[config.mk]
export PLATFORM = ihp-sg13g2
export DESIGN_NAME = act_skew_feeder
export DESIGN_NICKNAME = d
export VERILOG_FILES = /design/src/rtl/act_skew_feeder_pkg.sv /design/src/rtl/act_skew_feeder_skew_delay_line.sv /design/src/rtl/act_skew_feeder.sv
export SDC_FILE = /design/constraint.sdc
export NUM_CORES = 1
export LEC_CHECK = 0
export BUFFER_PORTS_ARGS = -buffer_cell sg13g2_buf_2
export CELL_PAD_IN_SITES_DETAIL_PLACEMENT = 1
export CELL_PAD_IN_SITES_GLOBAL_PLACEMENT = 2
export CORE_ASPECT_RATIO = 2
export CORE_MARGIN = 30
export CORE_UTILIZATION = 35
export CTS_CLUSTER_DIAMETER = 100
export DETAILED_ROUTE_END_ITERATION = 10
export PLACE_DENSITY_LB_ADDON = 0.3
export RECOVER_POWER = 25
export SLEW_MARGIN = 5
export SYNTH_ARGS = -nofsm -noshare
export SYNTH_HDL_FRONTEND = slang
export SYNTH_SLANG_ARGS = --single-unit
[constraint.sdc]
create_clock -name clock -period 0.8 [get_ports clock]
set_input_delay 0.08 -clock clock [delete_from_list [all_inputs] [get_ports clock]]
set_output_delay 0.08 -clock clock [all_outputs]
set_load 0.005 [all_outputs]
[src/rtl/act_skew_feeder_pkg.sv]
// Shared constants and FSM encoding for the activation skew feeder and the pe array.
package act_skew_feeder_pkg;

   localparam int ACT_W  = 8;
   localparam int PSUM_W = 24;

   typedef enum logic [1:0] {
      ST_IDLE   = 2'd0,
      ST_STREAM = 2'd1,
      ST_DRAIN  = 2'd2
   } feeder_state_e;

endpackage

[src/rtl/act_skew_feeder_skew_delay_line.sv]
// Fixed-depth shift chain for one PE row: data plus a valid bit, shifting every cycle.
module act_skew_feeder_skew_delay_line
   import act_skew_feeder_pkg::*;
#(
   parameter int DEPTH  = 1,
   parameter int DATA_W = ACT_W
) (
   input  logic              clock,
   input  logic              reset,
   input  logic [DATA_W-1:0] i_data,
   input  logic              i_valid,
   output logic [DATA_W-1:0] o_data,
   output logic              o_valid
);

   logic [DATA_W-1:0] data_q [DEPTH];
   logic [DATA_W-1:0] data_d [DEPTH];
   logic [DEPTH-1:0]  valid_q;
   logic [DEPTH-1:0]  valid_d;

   // Each stage takes the value of the stage before it; stage 0 takes the row input.
   always_comb begin
      data_d[0]  = i_data;
      valid_d[0] = i_valid;
      for (int i = 1; i < DEPTH; i++) begin
         data_d[i]  = data_q[i-1];
         valid_d[i] = valid_q[i-1];
      end
   end

   // Chain registers; reset discards anything in flight.
   always_ff @(posedge clock or negedge reset) begin
      if (!reset) begin
         for (int i = 0; i < DEPTH; i++) begin
            data_q[i] <= '0;
         end
         valid_q <= '0;
      end else begin
         data_q  <= data_d;
         valid_q <= valid_d;
      end
   end

   assign o_data  = data_q[DEPTH-1];
   assign o_valid = valid_q[DEPTH-1];

endmodule

[src/rtl/act_skew_feeder.sv]
// Diagonal skew feeder: row r sees its element r cycles after row 0, then drains between tiles.
module act_skew_feeder
   import act_skew_feeder_pkg::*;
#(
   parameter int ROWS   = 4,
   parameter int DATA_W = ACT_W
) (
   input  logic                   clock,
   input  logic                   reset,
   input  logic                   i_valid,
   output logic                   o_ready,
   input  logic [ROWS*DATA_W-1:0] i_act,
   input  logic                   i_last,
   output logic [ROWS*DATA_W-1:0] o_act,
   output logic [ROWS-1:0]        o_act_valid,
   output logic                   o_busy,
   output logic                   o_done
);

   localparam int CNT_W = (ROWS > 1) ? $clog2(ROWS) : 1;

   feeder_state_e    state_q;
   feeder_state_e    state_d;
   logic [CNT_W-1:0] cnt_q;
   logic [CNT_W-1:0] cnt_d;
   logic             done_q;
   logic             done_d;
   logic             accept;

   assign accept  = i_valid && o_ready;
   assign o_ready = (state_q != ST_DRAIN);
   assign o_busy  = (state_q != ST_IDLE);
   assign o_done  = done_q;

   // Next state, drain countdown and the registered done pulse (fires when the count will read 0).
   always_comb begin
      state_d = state_q;
      cnt_d   = '0;
      case (state_q)
         ST_IDLE: begin
            if (accept) begin
               state_d = i_last ? ST_DRAIN : ST_STREAM;
            end
         end
         ST_STREAM: begin
            if (accept && i_last) begin
               state_d = ST_DRAIN;
            end
         end
         ST_DRAIN: begin
            if (cnt_q == '0) begin
               state_d = ST_IDLE;
            end
         end
         default: state_d = ST_IDLE;
      endcase
      if (state_d == ST_DRAIN) begin
         cnt_d = (state_q == ST_DRAIN) ? (cnt_q - CNT_W'(1)) : CNT_W'(ROWS - 1);
      end
      done_d = (state_d == ST_DRAIN) && (cnt_d == '0);
   end

   // FSM, counter and done registers.
   always_ff @(posedge clock or negedge reset) begin
      if (!reset) begin
         state_q <= ST_IDLE;
         cnt_q   <= '0;
         done_q  <= 1'b0;
      end else begin
         state_q <= state_d;
         cnt_q   <= cnt_d;
         done_q  <= done_d;
      end
   end

   // One delay line per row, depth r+1; idle cycles inject zero data with valid low.
   for (genvar r = 0; r < ROWS; r++) begin : g_row
      logic [DATA_W-1:0] head;
      assign head = accept ? i_act[r*DATA_W +: DATA_W] : '0;

      act_skew_feeder_skew_delay_line #(
         .DEPTH  (r + 1),
         .DATA_W (DATA_W)
      ) u_line (
         .clock   (clock),
         .reset   (reset),
         .i_data  (head),
         .i_valid (accept),
         .o_data  (o_act[r*DATA_W +: DATA_W]),
         .o_valid (o_act_valid[r])
      );
   end

endmodule
==> out/metrics.yaml, run 1 <==
timing:
  worst_pin_slew_ns: 0.218
  slew_violations: 0
  hold_slack_ns: 0.101
  rsz0062_at_grt: "yes"
  min_period_over_period: 1.12
  fin_skew_ns: 0.00517
  period_needed_ns: 0.895
  fanout_violations: 1
  finalHoldViolCount: 0
  final.setup.worst_slack_ns: -0.0951
  fmax_mhz: 1120
  setup_viol: 9
  slew_headroom: 0.913
worst_setup_path:
  crit_top_cell: "buf_8"
  endpoint_kind: "primary output"
  slowest_delay_ns: 0.18
  cp_data_required_time_ns: 0.72
  arrival_ns: 0.82
  critPathTopFamily: "buffers and inverters"
  slowest_stage: "dfrbpq_2"
  startpoint_type: "register"
  path_class: "reg2out"
  worstPathCellList: "nand2b_2 > buf_8 > buf_16 > buf_8"
  path_buf_inv: 3
  crit_fanout: 2
cells_and_area:
  area_growth_pct: 45.6
  most-common-layout-cells: "dfrbpq_1, buf_2, dlygate4sd3_1"
  fin_nets: 335
  final_core_util: 0.526
  layout_commonest_cell: "dfrbpq_1"
  final_cell_area_mm2: 0.00739
  insertedDiodeCount: 0
  layout-drive-gt1-share: 0.359
synthesis:
  synth.avg_cell_area_um2: 34.3
  synth_fp_nets: 184
  syn-cell-area_mm2: 0.00508
  synth.distinct_cells: 17
  yosys_warnings: 1
  syn_inst: 148
  seq_area_frac_synth: 0.859
  ys_ff_latch: 89
clock_network:
  cts_tree: "done"
  clkTransAtPathRegs_ns: 0.03
  htreeDepth: 4
  clkLatencyLatePin_ns: 0.29
  clock-sinks: 89
  clockBufferDepth: 2
  cts_made_buffers: 17
  cts-root-buf: "buf_8"
routing:
  drtIter0Drc: 56
  route.metal3.wl_mm: 3.79
  vias: 1520
  drt-pass1-iter-count: 4
  drc: 0
  route.metal4.wl_um: 87
  wl_metal2_mm: 5.00
  wl_mm: 8.88
  wl_per_cell_um: 29.2
  ant_nets: 0
  vias_per_cell: 5.00
global_routing:
  first_global_vias: 1743
  antenna_found_initial: 0
  grt_pass1_wl_mm: 13.3
  grt_max_degree: 17
  grt_overflow: 0
  grt_use_total: 0.0385
placement:
  pre_cts_ws_ns: -0.0242
  place_congestion: 0.543
  portBuffers: 74
  placed_area_mm2: 0.00597
  hpwl_mm: 6.71
die:
  rows: 44
  die_y_um: 230
  core_mm2: 0.0141
  io_pins: 75
  die_w_um: 145
  initial_core_util: 0.361
  n_tap_cell: 0
  die_area_mm2: 0.0334
power:
  ir_worst_vdd_v: 0.00376
  leakage_nw: 464
  p_per_area_mw_per_mm2: 1530
  p_total_mw: 11.3
run:
  drv_cap: 0
status:
  failed_checks: "max-fanout violations, negative setup slack"
  run_status: "complete, but fails checks"
min_path:
  holdCritPathClass: "in2async"
[metrics by stage]
step	cells	setup TNS, ns
finish	304	-0.284
global route	304	-0.840
CTS	303	-0.284
detailed placement	241	-0.165
global placement	241	0
floorplan	148	0
[cells by family after synthesis]
kind of cell           share of synthesized area
flip-flops                                 0.859
AND/OR/NAND/NOR                            0.102
buffers and inverters                     0.0340
AO/OA/AOI/OAI                            0.00536
[flip-flops by register name, summed over array words and instances, names as in the netlist]
name	cells
cnt_q	2
g_row.u_line.data_d	48
g_row.u_line.o_data	32
g_row.u_line.valid_q	4
o_done	1
state_q	2
[what timing repair did]
| item | in CTS | in global routing |
|---|---|---|
| resized for setup | 10 | 3 |
| setup buffers | 4 | 1 |
| pin swaps | 0 | 3 |
| hold endpoints to repair | 33 | 0 |
| endpoints found under the setup margin | 17 | 26 |
| hold buffers | 34 | 0 |
[Yosys cell counts]
cell      number  area (um2)
nand3b_1       1        12.7
o21ai_1        3        27.2
nor2_1         2        14.5
nor3_1         1        9.07
nand2b_2       1        14.5
or2_1          1        9.07
nand2b_1       1        9.07
nand2_1        1        7.26
buf_8          2        47.2
and2_1         2        18.1
nor3_2         1        16.3
buf_16         1        45.4
buf_1          4        29.0
inv_1          1        5.44
buf_2          5        45.4
dfrbpq_1      89        4360
and3_1        32         406
[final timing paths]
kind	slack, ns	endpoint	cells after the start	startpoint
worst min register to register	0.19	g_row[3].u_line.data_d[1]	0	g_row[3].u_line.data_d[9]
worst max-delay path	-0.1	o_ready	4	state_q[0]
worst max register to register	-0.03	g_row[3].u_line.data_d[20]	5	state_q[0]
max in group asynchronous	0.25	o_done	3	reset
min in group clock	0.19	g_row[3].u_line.data_d[1]	0	g_row[3].u_line.data_d[9]
worst min-delay path	0.10	g_row[3].u_line.o_data[1]	1	reset
[per-layer routing]
layer / global-route usage / up-vias / part of all wire
Metal1: - / 883 / -
Metal2: 0.0999 / 629 / 0.56
Metal3: 0.0591 / 8 / 0.43
Metal4: 0 / 0 / 0.0098
Metal5: 0 / - / 0
[cell type report]
type / instances / area (um2)
Clock buffer: 17 / 749
Clock inverter: 7 / 38.1
Fill cell: 797 / 6660
Inverter: 1 / 5.44
Multi-Input combinational cell: 46 / 544
Sequential cell: 89 / 4360
Timing Repair Buffer: 144 / 1690
[report_power, final]
part           switching (mW)  internal (mW)  total, mW
sequential             0.0447           6.37       6.42
clock                    1.27           3.01       4.28
combinational           0.225          0.369      0.594
(Power assumes the default switching activity.)
==> run 2: changes to the inputs <==
--- a/config.mk
+++ b/config.mk
@@ -10,7 +10,7 @@
 export CELL_PAD_IN_SITES_GLOBAL_PLACEMENT = 2
 export CORE_ASPECT_RATIO = 2
 export CORE_MARGIN = 30
-export CORE_UTILIZATION = 35
+export CORE_UTILIZATION = 42
 export CTS_CLUSTER_DIAMETER = 100
 export DETAILED_ROUTE_END_ITERATION = 10
 export PLACE_DENSITY_LB_ADDON = 0.3
==> constraint.sdc (replaced) <==
create_clock -name clock -period 1.1 [get_ports clock]
set_input_delay 0.11 -clock clock [delete_from_list [all_inputs] [get_ports clock]]
set_output_delay 0.11 -clock clock [all_outputs]
set_load 0.005 [all_outputs]
==> run 2 against run 1 <==
Compared with the run above:
- the run ends with max-fanout violations unresolved
- register-to-register slack better by 0.29 ns
- final area down 3.8%
- clock skew down 0.0030 ns
- sequential power down 27%
- critical path type unchanged
- routed wire length down 2.2%
- largest power group unchanged
- worst hold slack worse by 0.074 ns
- count of clock-buffer cells in the layout unchanged
- utilization up 6.8 points
==> out/metrics.yaml, run 2 (synthesis results as in run 1) <==
cells_and_area:
  largest_reg_flops: 48  # unchanged
  fillers: 641  # -20%
  final_cell_area_mm2: 0.00711  # -3.8%
  fin_cells: 296  # -2.6%
  ff_latch_area_mm2: 0.00436  # about the same
  final_core_util: 0.594  # +0.0678
  most-common-layout-cells: "dfrbpq_1, buf_2, and3_1, dlygate4sd3_1, buf_1"
  layout-drive-gt1-share: 0.321  # -0.0376
  area_growth_pct: 40.1
  fin_nets: 327  # -2.4%
  insertedDiodeCount: 0  # unchanged
  layout_commonest_cell: "dfrbpq_1"
  multiInputGateArea_um2: 544  # unchanged
timing:
  hold_slack_ns: 0.0265  # -0.0743 ns
  fmax_mhz: 1000
  rsz0062_at_grt: "no"
  fin_skew_ns: 0.00214  # -0.00303 ns
  slew_violations: 0  # unchanged
  fanout_violations: 1  # unchanged
  worst_pin_slew_ns: 0.230  # +0.0124 ns
  slew_headroom: 0.908  # -0.00496
  final.setup.worst_slack_ns: 0.100  # +0.195 ns
  setup_viol: 0  # -9
  period_needed_ns: 1.00
  finalHoldViolCount: 0  # unchanged
  fin_setup_tns_ns: 0  # +0.284 ns
  min_period_over_period: 0.909
die:
  core_mm2: 0.0120  # -15%
  die_area_mm2: 0.0297  # -11%
  rows: 41  # -6.8%
  die_y_um: 215  # -6.4%
  die_w_um: 138  # -5.1%
  io_pins: 75  # unchanged
  initial_core_util: 0.424  # +0.0626
  n_tap_cell: 0  # unchanged
worst_setup_path:
  path_depth: 3  # -1
  critPathTopFamily: "buffers and inverters"
  rr_startpoint: "state_q[0]"
  slowest_stage: "dfrbpq_1"
  crit_top_cell: "buf_2"
  slowest_delay_ns: 0.19  # about the same
  path_buf_inv: 2  # -1
  crit_path_end: "o_ready"
  rr_endpoint: "g_row[1].u_line.data_d[1]"
  endpoint_kind: "primary output"
  critPathLaunch: "state_q[0]"
  worstPathCellList: "nand2b_2 > buf_2 > buf_2"
  rr_worst_depth: 4  # -1
  path_class: "reg2out"
  r2r_slack_ns: 0.26  # +0.29 ns
  crit_fanout: 8  # +6
  cp_data_required_time_ns: 0.99  # +0.27 ns
  startpoint_type: "register"
  arrival_ns: 0.89  # +0.07 ns
routing:
  drc: 0  # unchanged
  drtIter0Drc: 37  # -34%
  wl_per_cell_um: 29.4  # +0.49%
  ant_nets: 0  # unchanged
  vias_per_cell: 5.12  # +2.4%
  drt-pass1-iter-count: 4  # unchanged
  wl_mm: 8.69  # -2.2%
  vias: 1515  # -0.33%
clock_network:
  htreeDepth: 4  # unchanged
  cts_tree: "done"
  clkLatencyLatePin_ns: 0.29  # about the same
  cts-root-buf: "buf_8"
  cts_made_buffers: 17  # unchanged
  clock-sinks: 89  # unchanged
  clockBufferDepth: 2  # unchanged
  clkTransAtPathRegs_ns: 0.03  # about the same
run:
  drv_cap: 0  # unchanged
placement:
  hpwl_mm: 6.50  # -3.2%
  pre_cts_ws_ns: 0.246  # +0.270 ns
  dp_cells: 240  # -0.41%
  portBuffers: 74  # unchanged
  placed_area_mm2: 0.00582  # -2.4%
  place_congestion: 0.557  # +2.4%
global_routing:
  grt_overflow: 0  # unchanged
  grt_use_total: 0.0429  # +0.00445
  antenna_found_initial: 0  # unchanged
  first_global_vias: 1716  # -1.5%
  grt_max_degree: 17  # unchanged
  grt_pass1_wl_mm: 13.1  # -1.3%
status:
  run_status: "complete, but fails checks"
  failed_checks: "max-fanout violations"
power:
  p_per_area_mw_per_mm2: 1150  # -25%
  p_total_mw: 8.15  # -28%
  ir_worst_vdd_v: 0.00376  # +0.12%
  leakage_nw: 349  # -25%
min_path:
  holdCritPathClass: "in2reg"
## run 2: changes by cell type in the layout (fill, tap and decap cells not counted), sizes merged
cell | before | now
dlygate4sd3 | 34 | 32
buf | 127 | 121
## run 2: timing repair
item	4_1_cts	5_1_grt
hold buffers	31	1
endpoints found under the hold margin	31	1
setup endpoints to repair	0	1
setup buffers	0	0
gates resized for setup	0	1
## run 2: layout make-up
class	instances	area share
timing repair buffer	136	0.199
clock inverter	7	0.00536
clock buffer	17	0.105
multi-input combinational	46	0.0765
inverter	1	0.000765
sequential	89	0.613
## run 2: power breakdown
| part | switching, mW | internal, mW |
|---|---|---|
| clock | 0.931 | 2.19 |
| combinational | 0.152 | 0.204 |
| sequential | 0.0351 | 4.63 |
## run 2: how the worst min path moves through the flow
stage | from | to | slack [ns] | cells past startpoint
2_1_floorplan | g_row[1].u_line.data_d[0] | g_row[1].u_line.o_data[0] | 0.18 | 0
3_3_place_gp | g_row[3].u_line.data_d[2] | g_row[3].u_line.o_data[2] | 0.18 | 0
3_5_place_dp | g_row[3].u_line.data_d[17] | g_row[3].u_line.data_d[9] | 0.18 | 0
4_1_cts | i_act[15] | g_row[1].u_line.data_d[7] | 0.002 | 2
5_1_grt | i_valid | g_row[0].u_line.o_data[7] | 0.02 | 2
6_report | i_valid | g_row[0].u_line.o_data[7] | 0.03 | 2
## run 2: per-layer routing
layer,vias up,wire (um),track usage
Metal1,860,-,-
Metal2,651,4530,0.104
Metal3,4,4150,0.0720
Metal4,0,6,0
Metal5,-,0,0
## run 2: worst register-to-register path: stages, from the launching register on
cell	delay, ns
dfrbpq_1	0.19
nand2b_2	0.14
buf_1	0.11
buf_1	0.13
and3_1	0.15
==> run 3: changes to the inputs <==
--- a/config.mk
+++ b/config.mk
@@ -10,7 +10,7 @@
 export CELL_PAD_IN_SITES_GLOBAL_PLACEMENT = 2
 export CORE_ASPECT_RATIO = 2
 export CORE_MARGIN = 30
-export CORE_UTILIZATION = 42
+export CORE_UTILIZATION = 39
 export CTS_CLUSTER_DIAMETER = 100
 export DETAILED_ROUTE_END_ITERATION = 10
 export PLACE_DENSITY_LB_ADDON = 0.3
==> constraint.sdc (replaced) <==
create_clock -name clock -period 1 [get_ports clock]
set_input_delay 0.1 -clock clock [delete_from_list [all_inputs] [get_ports clock]]
set_output_delay 0.1 -clock clock [all_outputs]
set_load 0.005 [all_outputs]
==> run 3 against run 2 <==
Compared with the run above:
- the run still ends with max-fanout violations unresolved
- non-clock buffer count increased by 2
- setup slack got worse by 0.034 ns
- final area increased by 1.4%
==> out/metrics.yaml, run 3 (synthesis results as in run 1) <==
placement:
  dp_cells: 239  # -0.42%
  hpwl_mm: 6.61  # +1.8%
  place_congestion: 0.571  # +2.6%
  portBuffers: 74  # unchanged
power:
  p_total_mw: 9.00  # +10%
  p_int_mw: 7.76  # +10%
  seqPwrFrac: 0.571  # -0.002
  power_switching_mw: 1.23  # +10%
  leakage_nw: 393  # +13%
  p_per_area_mw_per_mm2: 1250  # +8.9%
  ir_worst_vdd_v: 0.0174  # +360%
  power_switching_share: 0.137  # about the same
  p_comb_frac: 0.047  # +0.003
  clock_power_share: 0.382  # about the same
global_routing:
  grt_max_degree: 17  # unchanged
  grt_pass1_wl_mm: 13.3  # +1.3%
  antenna_found_initial: 0  # unchanged
  grt_use_total: 0.0424  # -0.000512
  first_global_vias: 1744  # +1.6%
  grt_overflow: 0  # unchanged
die:
  initial_core_util: 0.399  # -0.0250
  core_mm2: 0.0127  # +6.3%
  die_w_um: 141  # +2.1%
  die_area_mm2: 0.0311  # +4.9%
  io_pins: 75  # unchanged
  die_y_um: 221  # +2.7%
  n_tap_cell: 0  # unchanged
  rows: 42  # +2.4%
routing:
  vias_per_cell: 5.12  # about the same
  wl_mm: 8.72  # +0.38%
  ant_nets: 0  # unchanged
  vias: 1526  # +0.73%
  drt-pass1-iter-count: 2  # -2
  drc: 0  # unchanged
  drtIter0Drc: 43  # +16%
  wl_per_cell_um: 29.3  # -0.29%
timing:
  slew_violations: 0  # unchanged
  period_needed_ns: 0.934
  fanout_violations: 1  # unchanged
  min_period_over_period: 0.934
  slew_headroom: 0.916  # +0.00810
  worst_pin_slew_ns: 0.210  # -0.0203 ns
  finalHoldViolCount: 0  # unchanged
  fin_skew_ns: 0.00267  # +0.000531 ns
  setup_viol: 0  # unchanged
  fmax_mhz: 1070
clock_network:
  cts_tree: "done"
  clockBufferDepth: 2  # unchanged
  htreeDepth: 4  # unchanged
  cts-root-buf: "buf_8"
  clkLatencyLatePin_ns: 0.29  # about the same
  clock-sinks: 89  # unchanged
  cts_made_buffers: 17  # unchanged
  clkTransAtPathRegs_ns: 0.03  # about the same
worst_setup_path:
  slowest_stage: "dfrbpq_2"
  cp_data_required_time_ns: 0.90  # -0.09 ns
  slowest_delay_ns: 0.18  # about the same
  crit_fanout: 5  # -3
  worstPathCellList: "nand2b_2 > buf_8 > buf_16 > buf_8"
  path_class: "reg2out"
  crit_top_cell: "buf_8"
  startpoint_type: "register"
  endpoint_kind: "primary output"
  arrival_ns: 0.83  # -0.06 ns
cells_and_area:
  ff_latch_area_mm2: 0.00436  # about the same
  layout_commonest_cell: "dfrbpq_1"
  area_growth_pct: 42.0
  largest_reg_flops: 48  # unchanged
  fillers: 695  # +8.4%
  final_core_util: 0.567  # -0.0273
  layout-drive-gt1-share: 0.342  # +0.0213
  multiInputGateArea_um2: 544  # unchanged
  most-common-layout-cells: "dfrbpq_1, buf_2, and3_1, dlygate4sd3_1, buf_1"
  fin_cells: 298  # +0.68%
  fin_nets: 329  # +0.61%
  insertedDiodeCount: 0  # unchanged
status:
  failed_checks: "max-fanout violations"
  run_status: "complete, but fails checks"
min_path:
  holdCritPathClass: "in2reg"
run:
  drv_cap: 0  # unchanged
[run 3: critical path, delay by kind of cell, from the launching register on]
family	cells	cell delay (ns)
buf+inv	3	0.24
flops	1	0.18
simple gates	1	0.12
[run 3: path summary, 6_finish.rpt]
| kind | start | endpoint | depth (start not counted) | slack, ns |
|---|---|---|---|---|
| setup / recovery | state_q[0] | o_ready | 4 | 0.07 |
| setup reg to reg | state_q[0] | g_row[0].u_line.o_data[1] | 4 | 0.10 |
| min in group asynchronous | reset | g_row[3].u_line.data_d[16] | 1 | 0.08 |
| hold / removal | i_valid | g_row[0].u_line.o_data[2] | 2 | 0.01 |
| hold reg to reg | g_row[2].u_line.data_d[3] | g_row[2].u_line.o_data[3] | 0 | 0.19 |
| max in group asynchronous | reset | g_row[1].u_line.data_d[2] | 3 | 0.44 |
[run 3: layer usage]
metal	part of all wire	wire length [um]	track usage
Metal5	0	0	0
Metal4	0	0	0
Metal3	0.43	3780	0.0660
Metal2	0.57	4950	0.108
[run 3: area by class of cell]
cell class | instances | share of cell area
clock buffers | 17 | 0.104
inverters | 1 | 0.000755
clock inverters | 7 | 0.00528
flip-flops and latches | 89 | 0.605
multi-input cells | 46 | 0.0755
repair buffers | 138 | 0.209
[run 3: repair_timing]
action                                  CTS  global route
hold buffers                             32             0
setup buffers                             1             2
endpoints found under the setup margin    1             1
hold endpoints to repair                 32             0
resized for setup                         1             6
[run 3: power groups by stage]
stage | clock network (mW) | logic [mW] | registers [mW]
floorplan | 0 | 0.125 | 5.17
global placement | 0 | 0.327 | 5.17
detailed placement | 0 | 0.333 | 5.17
CTS | 3.50 | 0.413 | 5.13
global route | 3.64 | 0.468 | 5.15
finish | 3.43 | 0.426 | 5.14
[run 3: metrics by stage]
stage	setup TNS [ns]	hold WS (ns)	worst slack [ns]	cell area, um2
after floorplan	0	0.184	0.352	5080
after global placement	0	0.184	0.222	5840
after detailed placement	0	0.185	0.191	5840
after CTS	0	0.00533	0.000428	7160
after global routing	-0.0000299	0.00586	-0.0000299	7210
final	0	0.0127	0.0662	7210
